## config.mk

```make
export PLATFORM = ihp-sg13g2
export DESIGN_NAME = digit_ram_param
export DESIGN_NICKNAME = d
export VERILOG_FILES = /design/src/rtl/digit_ram_param.sv
export SDC_FILE = /design/constraint.sdc
export NUM_CORES = 1
export LEC_CHECK = 0
export BUFFER_PORTS_ARGS = -buffer_cell sg13g2_buf_4
export CAP_MARGIN = 20
export CORE_MARGIN = 35
export CORE_UTILIZATION = 45
export DETAILED_ROUTE_END_ITERATION = 7
export GPL_ROUTABILITY_DRIVEN = 0
export HOLD_SLACK_MARGIN = 0.1
export PLACE_DENSITY = 0.65
export SYNTH_ARGS = -nofsm -noshare
export SYNTH_HDL_FRONTEND = slang
export SYNTH_SLANG_ARGS = --single-unit
```

## constraint.sdc

```tcl
create_clock -name clk -period 2.01 [get_ports clk]
set_input_delay 0.201 -clock clk [delete_from_list [all_inputs] [get_ports clk]]
set_output_delay 0.201 -clock clk [all_outputs]
set_load 0.005 [all_outputs]
```

## src/rtl/digit_ram_param.sv

```systemverilog
// digit_ram_param: parameterised digit RAM with a sweep-based zero clear and registered reads
module digit_ram_param #(
  parameter int DATA_WIDTH = 4,
  parameter int ADDR_WIDTH = 7,
  parameter int RDW_MODE   = 0
) (
  input  logic                  clk,
  input  logic                  sync_clear,
  input  logic                  clear_req,
  input  logic                  we,
  input  logic [ADDR_WIDTH-1:0] write_addr,
  input  logic [DATA_WIDTH-1:0] data,
  input  logic                  re,
  input  logic [ADDR_WIDTH-1:0] read_addr,
  output logic [DATA_WIDTH-1:0] q,
  output logic                  q_valid,
  output logic                  busy,
  output logic                  clear_done
);
  localparam logic [ADDR_WIDTH-1:0] LAST = '1;
  typedef enum logic {IDLE, CLEAR} state_t;
  state_t state_q, state_d;
  logic [ADDR_WIDTH-1:0] clr_addr_q, clr_addr_d, wr_addr;
  logic [DATA_WIDTH-1:0] q_q, q_d, wr_data;
  logic [DATA_WIDTH-1:0] mem [0:2**ADDR_WIDTH-1];
  logic q_valid_q, q_valid_d, clear_done_q, clear_done_d, wr_en;
  assign busy       = state_q == CLEAR;
  assign q          = q_q;
  assign q_valid    = q_valid_q;
  assign clear_done = clear_done_q;
  // next state, sweep counter, write port selection and read result
  always_comb begin
    state_d      = sync_clear ? CLEAR : busy ? (clr_addr_q == LAST ? IDLE : CLEAR) : (clear_req ? CLEAR : IDLE);
    clr_addr_d   = (sync_clear || !busy) ? '0 : clr_addr_q + 1'b1;
    wr_en        = !sync_clear && (busy || (we && !clear_req));
    wr_addr      = busy ? clr_addr_q : write_addr;
    wr_data      = busy ? '0 : data;
    q_valid_d    = !sync_clear && re;
    q_d          = sync_clear ? '0 : !re ? q_q : busy ? '0 :
                   (RDW_MODE != 0 && wr_en && write_addr == read_addr) ? data : mem[read_addr];
    clear_done_d = !sync_clear && busy && clr_addr_q == LAST;
  end
  // control and read-data registers
  always_ff @(posedge clk) begin
    if (sync_clear) begin
      state_q      <= CLEAR;
      clr_addr_q   <= '0;
      q_q          <= '0;
      q_valid_q    <= 1'b0;
      clear_done_q <= 1'b0;
    end else begin
      state_q      <= state_d;
      clr_addr_q   <= clr_addr_d;
      q_q          <= q_d;
      q_valid_q    <= q_valid_d;
      clear_done_q <= clear_done_d;
    end
  end
  // storage array, zeroed only by the sweep
  always_ff @(posedge clk) begin
    if (wr_en) mem[wr_addr] <= wr_data;
  end
endmodule
```

## ihp-sg13g2_excerpts/config.mk

```make
# From ihp-sg13g2/config.mk (excerpt)
# A value set with ?= is a default, which the design's own settings replace.
export DONT_USE_CELLS += \
sg13g2_lgcp_1 \
sg13g2_sighold \
sg13g2_slgcp_1 \
sg13g2_dfrbp_2
export IO_PLACER_V ?= Metal2
export IO_PLACER_H ?= Metal3
export MIN_ROUTING_LAYER    ?= Metal2
export MAX_ROUTING_LAYER    ?= Metal5
```

## ihp-sg13g2_excerpts/tech.lef

```lef
# From ihp-sg13g2/lef/sg13g2_tech.lef (excerpt)
LAYER Metal2
  TYPE ROUTING ;
  DIRECTION VERTICAL ;
  PITCH 0.48 ;
  WIDTH 0.20 ;
END Metal2
LAYER Metal3
  TYPE ROUTING ;
  DIRECTION HORIZONTAL ;
  PITCH 0.42 ;
  WIDTH 0.20 ;
END Metal3
LAYER Metal4
  TYPE ROUTING ;
  DIRECTION VERTICAL ;
  PITCH 0.48 ;
  WIDTH 0.20 ;
END Metal4
LAYER Metal5
  TYPE ROUTING ;
  DIRECTION HORIZONTAL ;
  PITCH 0.42 ;
  WIDTH 0.20 ;
END Metal5
# From ihp-sg13g2/lef/sg13g2_stdcell.lef (excerpt)
SITE CoreSite
  CLASS CORE ;
  SIZE 0.48 BY 3.78 ;
END CoreSite
```

## ihp-sg13g2_excerpts/setRC.tcl

```tcl
# From ihp-sg13g2/setRC.tcl (excerpt)
# Resistance in kohm and capacitance in pF, per um of wire. Final timing uses extracted values instead.
set_layer_rc -layer Metal2 -resistance 2.53519E-03 -capacitance 1.69121E-04
set_layer_rc -layer Metal3 -resistance 1.54329E-03 -capacitance 1.82832E-04
set_layer_rc -layer Metal4 -resistance 6.31424E-04 -capacitance 1.66454E-04
set_layer_rc -layer Metal5 -resistance 6.84051E-04 -capacitance 8.57431E-05
set_wire_rc -signal -resistance 2.07259E-03 -capacitance 1.73072E-04
set_wire_rc -clock -resistance 2.48603E-03 -capacitance 1.44812E-04
```

## ihp-sg13g2_excerpts/cells.lib

```liberty
/* Parts of the Liberty data used for synthesis and timing (excerpt, values as in the source). It
   holds, for a selection of cell families, the type with the most instances after synthesis of run
   1. Some cells of the worst setup path after synthesis of run 1 are included. Some of that path's
   arcs have their delay table, in full. Where several tables fit an arc's edges, the slowest sets
   its delay; tables that set no delay on this path are left out. Other cells, attributes and tables
   are omitted. */
/* ihp-sg13g2/lib/sg13g2_stdcell_typ_1p20V_25C.lib */
library (sg13g2_stdcell_typ_1p20V_25C) {
  delay_model : table_lookup;
  capacitive_load_unit (1,pf);
  leakage_power_unit : "1pW";
  time_unit : "1ns";
  voltage_unit : "1V";
  nom_temperature : 25;
  nom_voltage : 1.2;
  operating_conditions (sg13g2_stdcell_typ_1p20V_25C) {
    process : 1;
    temperature : 25;
    voltage : 1.2;
  }
  lu_table_template (TIMING_DELAY_7x7ds1) {
    variable_1 : input_net_transition;
    variable_2 : total_output_net_capacitance;
  }
  cell (sg13g2_buf_1) {
    area : 7.2576;
    cell_leakage_power : 110.317;
    pin (X) {
      direction : "output";
      function : "A";
      max_capacitance : 0.3;
    }
    pin (A) {
      direction : "input";
      capacitance : 0.00226339;
      rise_capacitance : 0.00229273;
      fall_capacitance : 0.00223405;
    }
  }
  cell (sg13g2_buf_8) {
    area : 23.5872;
    pin (X) {
      direction : "output";
      function : "A";
      max_capacitance : 2.4;
      timing () {
        related_pin : "A";
        timing_sense : positive_unate;
        timing_type : combinational;
        cell_fall (TIMING_DELAY_7x7ds1) {
          index_1 ("0.0186, 0.0966, 0.174, 0.3294, 0.6408, 1.263, 2.5074");
          index_2 ("0.001, 0.1872, 0.312, 0.5184, 0.864, 1.44, 2.4");
          values ( \
            "0.0630408, 0.128584, 0.164302, 0.222447, 0.319423, 0.480942, 0.749679", \
            "0.100198, 0.166951, 0.202729, 0.260967, 0.357986, 0.519298, 0.787991", \
            "0.124937, 0.193854, 0.229647, 0.287936, 0.384826, 0.546217, 0.814808", \
            "0.160674, 0.234479, 0.270332, 0.328381, 0.425315, 0.58644, 0.855168", \
            "0.209615, 0.292884, 0.329405, 0.386781, 0.483137, 0.643491, 0.912004", \
            "0.270826, 0.368124, 0.405768, 0.465241, 0.5607, 0.720198, 0.98756", \
            "0.347584, 0.465706, 0.509064, 0.569767, 0.666411, 0.82741, 1.09411" \
          );
        }
      }
    }
    pin (A) {
      direction : "input";
      capacitance : 0.00856578;
      rise_capacitance : 0.00870885;
      fall_capacitance : 0.00842272;
    }
  }
  cell (sg13g2_dfrbpq_1) {
    area : 48.9888;
    cell_leakage_power : 510.516;
    pin (Q) {
      direction : "output";
      function : "IQ";
      max_capacitance : 0.3;
    }
    pin (CLK) {
      direction : "input";
      capacitance : 0.00276968;
      rise_capacitance : 0.00296935;
      fall_capacitance : 0.00253673;
    }
    pin (D) {
      direction : "input";
      capacitance : 0.00141962;
      rise_capacitance : 0.00140953;
      fall_capacitance : 0.00142972;
    }
    pin (RESET_B) {
      direction : "input";
      capacitance : 0.00508666;
      rise_capacitance : 0.00509659;
      fall_capacitance : 0.00507838;
    }
    ff (IQ,IQN) {
      clear : "RESET_B'";
      clocked_on : "CLK";
      next_state : "D";
    }
  }
  cell (sg13g2_mux2_1) {
    area : 18.144;
    cell_leakage_power : 246.339;
    pin (X) {
      direction : "output";
      function : "(!S*A0)+(S*A1)";
      max_capacitance : 0.3;
    }
    pin (A0) {
      direction : "input";
      capacitance : 0.00278055;
      rise_capacitance : 0.00282301;
      fall_capacitance : 0.00273808;
    }
    pin (A1) {
      direction : "input";
      capacitance : 0.00288461;
      rise_capacitance : 0.0029269;
      fall_capacitance : 0.00284232;
    }
    pin (S) {
      direction : "input";
      capacitance : 0.00505031;
      rise_capacitance : 0.00509659;
      fall_capacitance : 0.00500403;
    }
  }
  cell (sg13g2_mux2_2) {
    area : 19.9584;
    pin (X) {
      direction : "output";
      function : "(!S*A0)+(S*A1)";
      max_capacitance : 0.6;
      timing () {
        related_pin : "S";
        timing_sense : positive_unate;
        timing_type : combinational;
        when : "(!A0 * A1)";
        cell_fall (TIMING_DELAY_7x7ds1) {
          index_1 ("0.0186, 0.0966, 0.174, 0.3294, 0.6408, 1.263, 2.5074");
          index_2 ("0.001, 0.0468, 0.078, 0.1296, 0.216, 0.36, 0.6");
          values ( \
            "0.129359, 0.208098, 0.245825, 0.305099, 0.401617, 0.561606, 0.827789", \
            "0.16078, 0.239513, 0.277549, 0.336717, 0.43339, 0.593449, 0.860206", \
            "0.184982, 0.264767, 0.302877, 0.362261, 0.45912, 0.619209, 0.885455", \
            "0.22366, 0.306787, 0.345415, 0.405203, 0.502309, 0.662273, 0.928614", \
            "0.281418, 0.371096, 0.410847, 0.471371, 0.568473, 0.729071, 0.995039", \
            "0.359791, 0.461775, 0.503719, 0.566228, 0.663517, 0.823924, 1.09", \
            "0.466823, 0.587272, 0.633691, 0.699675, 0.7999, 0.959665, 1.22613" \
          );
        }
      }
    }
    pin (A0) {
      direction : "input";
      capacitance : 0.00277208;
      rise_capacitance : 0.00281155;
      fall_capacitance : 0.0027326;
    }
    pin (A1) {
      direction : "input";
      capacitance : 0.00287527;
      rise_capacitance : 0.00291488;
      fall_capacitance : 0.00283566;
    }
    pin (S) {
      direction : "input";
      capacitance : 0.00504218;
      rise_capacitance : 0.0050886;
      fall_capacitance : 0.00499575;
    }
  }
  cell (sg13g2_nor2_2) {
    area : 10.8864;
    cell_leakage_power : 165.861;
    pin (Y) {
      direction : "output";
      function : "!(A+B)";
      max_capacitance : 0.3;
    }
    pin (A) {
      direction : "input";
      capacitance : 0.00580332;
      rise_capacitance : 0.0057576;
      fall_capacitance : 0.00584904;
    }
    pin (B) {
      direction : "input";
      capacitance : 0.00560432;
      rise_capacitance : 0.00575112;
      fall_capacitance : 0.00545751;
    }
  }
}
```

Word level (Yosys, flattened, before mapping)
Memory sizes are Yosys's and may differ from the RTL's.
Index checks and enable logic that the tools add are counted.
Storage, ports and cells
  register bits: 14
  bits in latches: 0
  bits in writable memories: 512
  bits in read-only memories: 0
  input bits: 23
  output and inout port bits: 7
  word-level logic and storage cells: 27
  memories kept: 1
Cells by class
  $add $sub $neg: 1
  multiply operators: 0
  div/mod/pow operators: 0
  magnitude comparators: 0
  eq/ne operators: 1
  shift-type cells: 0
  multiplexer cells: 8
  bitwise gates (word level): 0
  reductions and logical operators: 11
Memory list
  mem: words 128, width 4, read ports 1, clocked after Yosys merged registers in 0, wr ports 1, line 25  | logic [DATA_WIDTH-1:0] mem [0:2**ADDR_WIDTH-1];
Operator list (number)
  $mux W4: 2
  $add A7 B1 Y7 const B: 1
  $eq A7 B7 Y1 const B: 1
  $mux W7: 1
  $logic_and A1 B1 Y1: 5
  $mux W1: 5
  $logic_not A1 Y1: 3
  $logic_or A1 B1 Y1: 2
  $reduce_or A2 Y1: 1

Logic depth before layout (Yosys ltp)
Gate-level depths: netlist of run 1.
  word-level depth: 6
  depth in mapped cells: 11
  depth with buffers taken out: 6

Worst setup path after synthesis of run 1
Ideal clock, no wire load.
  kind: reg2reg
  start point: reg state_q, in the netlist busy
  end point: mem mem[0][0]
  setup time: 0.123 ns
  arrival: 1.189 ns
  required time: 1.887 ns
  slack: 0.698 ns
  stages on the path, launching flop included: 11
  buffers on the path: 5
  period minus slack after synthesis: 1.312 ns
  cells stage by stage: dfrbpq_1 buf_16 buf_16 or2_2 o21ai_1 buf_4 nand2_2 buf_8 or2_2 buf_8 mux2_2
On the way
  word-level cells in the longest chain between the ends: 4
  elaborated cells on any way between the ends: 6
  classes of those cells: mux (4); reduce/logical (2)
Ends and longest elaborated chain
  start: declaration: line 22  | state_t state_q, state_d;
  start signal: assignment: line 52  | state_q <= state_d;
  $logic_or A1 B1 Y1: line 35  | wr_en = !sync_clear && (busy || (we && !clear_req));
  $logic_and A1 B1 Y1: line 35
  $mux W1: line 61  | if (wr_en) mem[wr_addr] <= wr_data;
  $mux W1 (not written as such): line 61
  end: declaration: line 25
Parallel ways exist; a longest one is shown, timed or not.

Final worst setup path of run 1
  start point: reg state_q, in the netlist busy
  end point: mem mem[1][1]
Same word-level chain as after synthesis.

The excerpt's cells in the synthesized netlist of run 1
Cells by type
  mux2_1: number 545, total area 9888.5 um^2
  dfrbpq_1: number 526, total area 25768.1 um^2
  nor2_2: number 106, total area 1154.0 um^2
  buf_1: number 60, total area 435.5 um^2
  buf_8: number 35, total area 825.6 um^2
  mux2_2: number 8, total area 159.7 um^2
  other types (30): number 445, total area 8971.9 um^2
  total: number 1725, total area 47203.1 um^2

Cell delays on the worst setup path before layout of run 1
Ideal clock, no wire load.
Launch
  kind: reg2reg
  launch clock arrival: 0.0000 ns
Arc by arc
  dfrbpq_1: pins CLK->Q, edges rise->fall, input transition 0.0000 ns, load 0.0218 pF, arc delay 0.1961 ns
  buf_16: pins A->X, edges fall->fall, input transition 0.0740 ns, load 0.0280 pF, arc delay 0.0943 ns
  buf_16: pins A->X, edges fall->fall, input transition 0.0231 ns, load 0.0380 pF, arc delay 0.0719 ns
  or2_2: pins A->X, edges fall->fall, input transition 0.0232 ns, load 0.0063 pF, arc delay 0.1315 ns
  o21ai_1: pins A2->Y, edges fall->rise, input transition 0.0380 ns, load 0.0039 pF, arc delay 0.0861 ns
  buf_4: pins A->X, edges rise->rise, input transition 0.0773 ns, load 0.0230 pF, arc delay 0.1204 ns
  nand2_2: pins B->Y, edges rise->fall, input transition 0.0421 ns, load 0.0084 pF, arc delay 0.0575 ns
  buf_8: pins A->X, edges fall->fall, input transition 0.0414 ns, load 0.0372 pF, arc delay 0.0867 ns
  or2_2: pins B->X, edges fall->fall, input transition 0.0301 ns, load 0.0084 pF, arc delay 0.1320 ns
  buf_8: pins A->X, edges fall->fall, input transition 0.0412 ns, load 0.0200 pF, arc delay 0.0805 ns
  mux2_2: pins S->X, edges fall->fall, input transition 0.0238 ns, load 0.0014 pF, arc delay 0.1322 ns
At the end point
  arrival: 1.1894 ns
  required time: 1.8870 ns
  slack: 0.6976 ns

==> flow_summary_export.csv, run 1 <==
group,metric,value,unit
setup_path,arrival,2.07,ns
logic_synthesis,syn_avg_cell_area,27.4,um2
setup_path,r2r_start,"busy",
clock_network,cts.root.buffer_cell,"buf_16",
floorplanning,die_w,394,um
logic_synthesis,synth_compound_area_frac,0.00699,
run_status,status,"finished with violations",
timing,timing.fmax,0.539,GHz
logic_synthesis,synthSimpleGateAreaFrac,0.0564,
setup_path,crit_fanout,8,
placed_design,dpl.cell_count,2300,
global_routing,grt_use_total,0.0732,
logic_synthesis,yosysTopAreaCellShare,0.546,
final_layout,post-route-util,0.535,
detailed_routing,vias_per_cell,6.10,
detailed_routing,routedWlPerCell,36.0,um
timing,rsz0062_at_grt,"false",
global_routing,gr-total-overflow,0,
timing,finalHoldViolations,0,
clock_network,h-tree-depth,4,
detailed_routing,antenna_left,0,
clock_network,cts_max_path_buffers,3,
setup_path,crit_type,"reg -> reg",
timing,drv_slew,0,
clock_network,cts_setup_buffers,0,
pwr,p_per_area,466,nW/um2
floorplanning,core_area,103000,um2
timing,worstMarginPinSlew,0.457,ns
floorplanning,rows,84,
detailed_routing,drt_pre_antenna_iters,4,
pwr,vdd_drop_max,11.0,mV
final_layout,layout.cells.non_filler,2402,
timing,finClkSkew,0.00649,ns
final_layout,area_growth,16.4,%
logic_synthesis,ys_types,36,
setup_path,cp-start-kind,"register",
logic_synthesis,yosys-top-cells-area,"dfrbpq_1 55%, mux2_1 21%, mux4_1 11%, nor2_2 2.4%, buf_8 1.7%",
detailed_routing,vias,14650,
floorplanning,taps,0,
setup_path,crit_required,2.22,ns
run_status,violations,"max-fanout violations",
min_path,hp-class,"in -> reg",
logic_synthesis,syn_inst,1725,
floorplanning,start_util,0.460,
placed_design,port_buffers,29,
floorplanning,die_h,394,um
logic_synthesis,synth_comb_area_leader,"multiplexers",
logic_synthesis,yosysSeqAreaShare,0.546,
setup_path,startpoint,"busy",
detailed_routing,drt_wl_total,86600,um
timing,slew_headroom,0.818,
placed_design,dp_hpwl,65000,um
setup_path,cp-end-kind,"register",
detailed_routing,drc,0,
clock_network,clk_pin_slew,0.02,ns
timing,post-route-period-util,0.924,
global_routing,grt_pass1_wl,129000,um
timing,setup_viol,0,
final_layout,drive_gt1_frac,0.143,
logic_synthesis,yosys.cell_count.top_type,"mux2_1",
flow_run,cap_violations,0,
timing,drv_fanout,1,
clock_network,cts_tree,"done",
floorplanning,dieArea,155000,um2
final_layout,fill_cells,5204,
logic_synthesis,syn-cell-area,47200,um2
clock_network,cts.sinks,526,
final_layout,diodes,0,
min_path,min_from,"read_addr[6]",
floorplanning,ioPinCount,30,
timing,period_minus_slack,1.86,ns
final_layout,fin_nets,2412,
logic_synthesis,synth_top_area_cell,"dfrbpq_1",
clock_network,clock_latency,0.34,ns
global_routing,antenna_found_initial,0,
pwr,leakagePower,3370,nW
global_routing,grt_max_degree,17,
logic_synthesis,synth_warnings,1,
logic_synthesis,synthTopCellsByCount,"545 x mux2_1, 526 x dfrbpq_1, 142 x mux4_1",
global_routing,grt_pass1_vias,16449,
logic_synthesis,ys.flop_type,"dfrbpq_1",
detailed_routing,drt_iter0_drc,543,
clock_network,numCtsBuffers,83,
logic_synthesis,synthMuxAreaShare,0.327,
logic_synthesis,synth_xor_area_frac,0.00185,
logic_synthesis,ys_ff_latch,526,
==> layout make-up <==
type | instances | area (um2) | share of cell area
clock buffers | 97 | 4400 | 0.0801
clock inverters | 1 | 7.26 | 0.000132
inverters | 7 | 43.5 | 0.000792
multi-input cells | 1002 | 18500 | 0.337
flip-flops and latches | 526 | 25800 | 0.469
tie cells | 526 | 3820 | 0.0695
repair buffers | 243 | 2380 | 0.0434
==> power breakdown <==
group          switching, W  internal (W)
clock               0.00333       0.00700
combinational      0.000407      0.000473
sequential        0.0000428        0.0143
==> critical path, cell delays in order, from the launching register on <==
cell and delay [ns]:
dfrbpq_1 0.28, buf_1 0.19, buf_1 0.15, a21o_1 0.14
nand2b_1 0.33, buf_4 0.26, nor2_2 0.17, mux2_1 0.21
==> routing by layer <==
metal / wire (um) / global-route usage / part of all wire / vias to the layer above
Metal5: 28 / 0.0000219 / 0.00032 / -
Metal4: 1360 / 0.0000269 / 0.016 / 6
Metal3: 41300 / 0.127 / 0.48 / 144
Metal2: 43900 / 0.169 / 0.51 / 6864
Metal1: - / - / - / 7636
==> cell families (layout without fill, tap and decap cells) <==
family	after synthesis	count (layout)
multiplexers	695	695
flip-flops	526	526
AND/OR/NAND/NOR	268	268
buffers and inverters	196	348
AO/OA/AOI/OAI	33	33
XOR/XNOR	6	6
other	1	526
==> path summary, 6_finish.rpt <==
path	end	slack, ns	cells past startpoint
worst min register to register	mem[76][3]	0.31	1
worst max register to register	mem[1][1]	0.15	7
worst max-delay path	mem[1][1]	0.15	7
worst min-delay path	q[1]	0.21	4
==> placed cells by master, fill, tap and decap left out, drive strengths merged <==
cell type	count
mux2	553
dfrbpq	526
tiehi	526
buf	336
mux4	142
nor2	131
nand2	33
or2	32
o21ai	17
nand3	13
nor2b	13
nand2b	11
a22oi	9
nand4	8
inv	8
nand3b	7
nor4	7
nor3	6
and2	5
a21oi	4
xor2	4
dlygate4sd3	4
a221oi	2
and4	2
xnor2	2
a21o	1
==> registers in the layout, summed over array words and instances (netlist names) <==
name	flops
q	4
clr_addr_q	7
busy	1
mem	512
clear_done	1
q_valid	1
==> stage by stage <==
| stage | instance area (um2) | setup WS (ns) | TNS (ns) | power, W | hold WS [ns] |
|---|---|---|---|---|---|
| finish | 55000 | 0.153 | 0 | 0.0256 | 0.207 |
| detailed placement | 50500 | -0.144 | -7.83 | 0.0153 | 0.309 |
| global placement | 50500 | -0.127 | -6.68 | 0.0153 | 0.308 |
| CTS | 55000 | 0.0840 | 0 | 0.0256 | 0.153 |
| floorplan | 51000 | 0.698 | 0 | 0.0152 | 0.270 |
| global route | 55000 | 0.0172 | 0 | 0.0261 | 0.178 |
==> repair_timing <==
item,4_1_cts,5_1_grt
gates resized for setup,1,1
hold buffers,4,0
pin swaps,0,0
endpoints found under the hold margin,2,0
setup endpoints to repair,109,32
(Power assumes the default switching activity.)
==> run 2: changes to the inputs <==
--- a/config.mk
+++ b/config.mk
@@ -8,11 +8,11 @@
 export BUFFER_PORTS_ARGS = -buffer_cell sg13g2_buf_4
 export CAP_MARGIN = 20
 export CORE_MARGIN = 35
-export CORE_UTILIZATION = 45
+export CORE_UTILIZATION = 35
 export DETAILED_ROUTE_END_ITERATION = 7
 export GPL_ROUTABILITY_DRIVEN = 0
 export HOLD_SLACK_MARGIN = 0.1
-export PLACE_DENSITY = 0.65
+export PLACE_DENSITY = 0.57
 export SYNTH_ARGS = -nofsm -noshare
 export SYNTH_HDL_FRONTEND = slang
 export SYNTH_SLANG_ARGS = --single-unit
==> flow_summary_export.csv, run 2 (synthesis results as in run 1) <==
group,metric,value,unit
setup_path,crit_fanout,8,
placed_design,dp_hpwl,68700,um
detailed_routing,route.metal3.wl,43800,um
timing,rsz0062_at_grt,"false",
detailed_routing,drt_wl_total,90700,um
clock_network,clk_pin_slew,0.03,ns
floorplanning,rows,96,
placed_design,port_buffers,29,
setup_path,crit_family,"simple AND/OR/NAND/NOR gates",
floorplanning,start_util,0.354,
global_routing,gr-total-overflow,0,
final_layout,regMostFlops,"mem",
final_layout,area_growth,16.5,%
timing,timing.fmax,0.521,GHz
timing,post-route-period-util,0.955,
final_layout,diodes,0,
run_status,violations,"max-fanout violations",
timing,finClkSkew,0.00584,ns
setup_path,cp-end-kind,"register",
pwr,leakagePower,5260,nW
clock_network,numCtsBuffers,83,
detailed_routing,metal2_length,46100,um
detailed_routing,drt_pre_antenna_iters,4,
detailed_routing,routedWlPerCell,37.8,um
floorplanning,taps,0,
global_routing,grt_pass1_vias,16222,
final_layout,drive_gt1_frac,0.140,
setup_path,crit_type,"reg -> reg",
final_layout,fin_nets,2410,
global_routing,grt_use_total,0.0617,
final_layout,layout.cells.non_filler,2400,
detailed_routing,wl_metal4,828,um
detailed_routing,vias_per_cell,6.05,
clock_network,cts.root.buffer_cell,"buf_16",
clock_network,cts_tree,"done",
global_routing,grt_max_degree,17,
timing,slew_headroom,0.790,
floorplanning,ioPinCount,30,
pwr,power,0.0256,W
floorplanning,dieArea,191000,um2
pwr,vdd_drop_max,8.22,mV
setup_path,slowest_delay,0.41,ns
clock_network,cts_max_path_buffers,3,
detailed_routing,vias,14530,
pwr,p_per_area,466,nW/um2
clock_network,cts.sinks,526,
setup_path,critical_path_buf_inv_count,2,
final_layout,layout_common_cells,"545 x mux2_1, 526 x dfrbpq_1, 526 x tiehi, 142 x mux4_1, 140 x buf_1",
detailed_routing,dr.max_layer_used,"Metal4",
min_path,hp-class,"in -> reg",
global_routing,antenna_found_initial,0,
setup_path,cp-start-kind,"register",
clock_network,h-tree-depth,4,
detailed_routing,antenna_left,0,
floorplanning,die_h,437,um
timing,setup_viol,0,
setup_path,arrival,2.14,ns
detailed_routing,drc,0,
timing,drv_slew,0,
floorplanning,die_w,437,um
flow_run,cap_violations,0,
timing,worstMarginPinSlew,0.526,ns
detailed_routing,drt_iter0_drc,562,
timing,fin_tns_setup,0,ns
floorplanning,core_area,133000,um2
global_routing,grt_pass1_wl,132000,um
timing,drv_fanout,1,
setup_path,crit_slowest_cell,"o21ai_1",
clock_network,clock_latency,0.34,ns
final_layout,post-route-util,0.413,
placed_design,dpl.cell_count,2297,
final_layout,final_common_cell,"mux2_1",
timing,finalHoldViolations,0,
run_status,status,"finished with violations",
final_layout,largest_register_ffs,512,
setup_path,crit_required,2.23,ns
timing,period_minus_slack,1.92,ns
setup_path,path_cells,"buf_1, buf_2, nand2b_2, o21ai_1, nand2_2, nor2_2, mux2_1",
[run 2: where the power goes]
part	internal (W)	total, W	switching, W
sequential	0.0143	0.0144	0.0000429
combinational	0.000471	0.000883	0.000412
clock	0.00700	0.0104	0.00336
total	0.0218	0.0256	0.00381
[run 2: stage by stage]
stage | hold WS (ns) | area (um2) | setup WS [ns]
floorplan | 0.270 | 51000 | 0.698
global placement | 0.308 | 50500 | 0.128
detailed placement | 0.309 | 50500 | 0.105
CTS | 0.180 | 55000 | 0.0907
global route | 0.209 | 55000 | 0.00262
finish | 0.234 | 55000 | 0.0900
[run 2: tightest hold or removal path, stage by stage]
cell and delay (ns):
buf_4 0.10, nor2_1 0.06, nand3_1 0.05, nand4_1 0.10
[run 2: worst paths after layout]
kind	start	end	slack [ns]	depth (start not counted)
worst max-delay path	busy	mem[59][1]	0.09	7
worst min-delay path	read_addr[5]	q[3]	0.23	4
worst max register to register	busy	mem[59][1]	0.09	7
worst min register to register	mem[100][3]	mem[100][3]	0.31	1
[run 2: routing by layer]
metal	vias up	GRT usage
Metal1	7622	-
Metal4	0	0
Metal3	131	0.109
Metal2	6777	0.141
Metal5	-	0
[run 2: cell type report]
cell class | count | area [um2]
tie cells | 526 | 3820
clock buffers | 97 | 4400
clock inverters | 1 | 7.26
flip-flops and latches | 526 | 25800
multi-input cells | 1002 | 18500
fillers | 7648 | 78200
repair buffers | 241 | 2430
inverters | 7 | 43.5
[run 2: repair_timing]
item                                    CTS  global route
resized for setup                         0             0
endpoints found under the hold margin     2             0
hold buffers                              3             0
endpoints found under the setup margin    0            45
setup buffers                             0             2
==> run 3: changes to the inputs <==
--- a/config.mk
+++ b/config.mk
@@ -5,14 +5,14 @@
 export SDC_FILE = /design/constraint.sdc
 export NUM_CORES = 1
 export LEC_CHECK = 0
-export BUFFER_PORTS_ARGS = -buffer_cell sg13g2_buf_4
 export CAP_MARGIN = 20
 export CORE_MARGIN = 35
 export CORE_UTILIZATION = 35
 export DETAILED_ROUTE_END_ITERATION = 7
+export DONT_BUFFER_PORTS = 1
 export GPL_ROUTABILITY_DRIVEN = 0
 export HOLD_SLACK_MARGIN = 0.1
-export PLACE_DENSITY = 0.57
+export PLACE_DENSITY = 0.56
 export SYNTH_ARGS = -nofsm -noshare
 export SYNTH_HDL_FRONTEND = slang
 export SYNTH_SLANG_ARGS = --single-unit
==> flow_summary_export.csv, run 3 (synthesis results as in run 1) <==
group,metric,value,unit
pwr,comb_power_share,0.027,
placed_design,dp_hpwl,63700,um
timing,worstMarginPinSlew,0.627,ns
setup_path,worstSetupEndpoint,"mem[51][2]",
final_layout,final_cell_area,53900,um2
detailed_routing,antenna_left,0,
clock_network,cts.sinks,526,
clock_network,cts_tree,"done",
setup_path,cp-start-kind,"register",
flow_run,cap_violations,0,
global_routing,grt_use_total,0.0618,
detailed_routing,vias_per_cell,6.19,
clock_network,numCtsBuffers,83,
setup_path,slowest_delay,0.48,ns
global_routing,grt_pass1_vias,16008,
setup_path,crit_type,"reg -> reg",
setup_path,path_cells,"or2_2, o21ai_1, nand2_2, nor2_2, mux2_1",
pwr,internal_power,0.0217,W
global_routing,grt_max_degree,132,
clock_network,h-tree-depth,4,
detailed_routing,drt_pre_antenna_iters,4,
timing,fin_tns_setup,0,ns
setup_path,crit_slowest_cell,"o21ai_1",
pwr,pwr-share-seq,0.566,
floorplanning,ioPinCount,30,
final_layout,fin_nets,2316,
global_routing,antenna_found_initial,0,
setup_path,rrSetupSlack,0.16,ns
timing,setup_viol,0,
detailed_routing,routedWlPerCell,39.3,um
timing,period_minus_slack,1.85,ns
setup_path,arrival,2.06,ns
floorplanning,die_h,437,um
floorplanning,core_area,133000,um2
floorplanning,start_util,0.354,
pwr,p_clk_frac,0.407,
detailed_routing,drc,0,
timing,drv_fanout,1,
pwr,leakagePower,5320,nW
clock_network,cts_setup_buffers,0,
floorplanning,die_w,437,um
setup_path,crit_fanout,8,
final_layout,diodes,0,
final_layout,drive_gt1_frac,0.118,
detailed_routing,vias,14282,
run_status,status,"finished with violations",
final_layout,layout_common_cells,"545 x mux2_1, 526 x dfrbpq_1, 526 x tiehi, 142 x mux4_1, 106 x nor2_2",
pwr,p_per_area,471,nW/um2
clock_network,cts.root.buffer_cell,"buf_16",
detailed_routing,drt_iter0_drc,563,
floorplanning,dieArea,191000,um2
run_status,violations,"max-fanout violations",
clock_network,clock_latency,0.35,ns
timing,finClkSkew,0.0172,ns
timing,timing.fmax,0.540,GHz
final_layout,area_growth,14.2,%
detailed_routing,drt_wl_total,90600,um
setup_path,startpoint,"busy",
final_layout,post-route-util,0.404,
final_layout,final_common_cell,"mux2_1",
pwr,vdd_drop_max,10.6,mV
global_routing,grt_pass1_wl,132000,um
setup_path,r2r-end,"mem[51][2]",
clock_network,cts_max_path_buffers,3,
clock_network,clk_pin_slew,0.03,ns
timing,finalHoldViolations,0,
setup_path,cp-end-kind,"register",
setup_path,reg2reg_depth,5,
timing,drv_slew,0,
floorplanning,rows,96,
final_layout,largest_register_ffs,512,
floorplanning,taps,0,
final_layout,regMostFlops,"mem",
pwr,p_sw_frac,0.143,
setup_path,r2r_start,"busy",
timing,post-route-period-util,0.921,
setup_path,crit_required,2.22,ns
pwr,power_switching,0.00363,W
global_routing,gr-total-overflow,0,
placed_design,dpl_cell_area,49300,um2
placed_design,port_buffers,0,
timing,slew_headroom,0.750,
min_path,hp-class,"in -> reg",
timing,rsz0062_at_grt,"false",
-- run 3: cell types whose count changed in the layout (fill, tap and decap cells not counted) --
| cell | previous run | this run |
|---|---|---|
| buf_1 | 140 | 105 |
| buf_2 | 41 | 21 |
| nor2b_1 | 11 | 10 |
| buf_8 | 18 | 4 |
| dlygate4sd3_1 | 3 | 8 |
| buf_4 | 39 | 9 |
| nor2b_2 | 2 | 3 |
-- run 3: layout make-up --
class,instances,area (um2)
Sequential cell,526,25800
Multi-Input combinational cell,1002,18500
Clock buffer,97,4400
Inverter,7,43.5
Timing Repair Buffer,147,1310
Fill cell,7657,79400
Tie cell,526,3820
Clock inverter,1,7.26
-- run 3: repair_timing --
item                                    in CTS  in global routing
endpoints found under the hold margin       14                  0
endpoints found under the setup margin       0                  2
hold buffers                                 8                  0
resized for setup                            0                  1
-- run 3: per-layer routing --
layer | track usage | routed length (um) | vias to the layer above
Metal4 | 0.000913 | 1280 | 4
Metal5 | 0.000124 | 83 | -
Metal2 | 0.139 | 45400 | 6682
Metal3 | 0.109 | 43900 | 155
Metal1 | - | - | 7441
-- run 3: how the worst min path moves through the flow --
stage	from	end	slack, ns	cells after the start
6_report	read_addr[5]	q[2]	0.15	3
4_1_cts	read_addr[5]	q[2]	0.12	3
3_5_place_dp	mem[73][0]	mem[73][0]	0.31	1
5_1_grt	data[1]	mem[38][1]	0.16	3
3_3_place_gp	mem[90][0]	mem[90][0]	0.31	1
2_1_floorplan	q[2]	q[2]	0.27	2
-- run 3: through the flow --
step	cells	total power (W)	hold slack (ns)	setup WS, ns
6_report	2306	0.0254	0.153	0.158
2_1_floorplan	2250	0.0152	0.270	0.698
5_1_grt	2306	0.0260	0.158	0.0281
3_5_place_dp	2200	0.0152	0.309	0.150
4_1_cts	2306	0.0255	0.119	0.110
3_3_place_gp	2200	0.0152	0.308	0.184
-- run 3: power groups by stage --
stage / Sequential (W) / Clock [W] / Combinational (W)
3_3_place_gp: 0.0145 / 0 / 0.000680
5_1_grt: 0.0144 / 0.0108 / 0.000760
2_1_floorplan: 0.0145 / 0 / 0.000750
3_5_place_dp: 0.0145 / 0 / 0.000682
6_report: 0.0144 / 0.0103 / 0.000682
4_1_cts: 0.0144 / 0.0105 / 0.000696
-- run 3: critical path, delay by kind of cell, from the launching register on --
family | cells | cell delay, ns
and+or+nand+nor | 3 | 0.83
AOI/OAI and AO/OA | 1 | 0.48
DFF | 1 | 0.20
muxes | 1 | 0.20
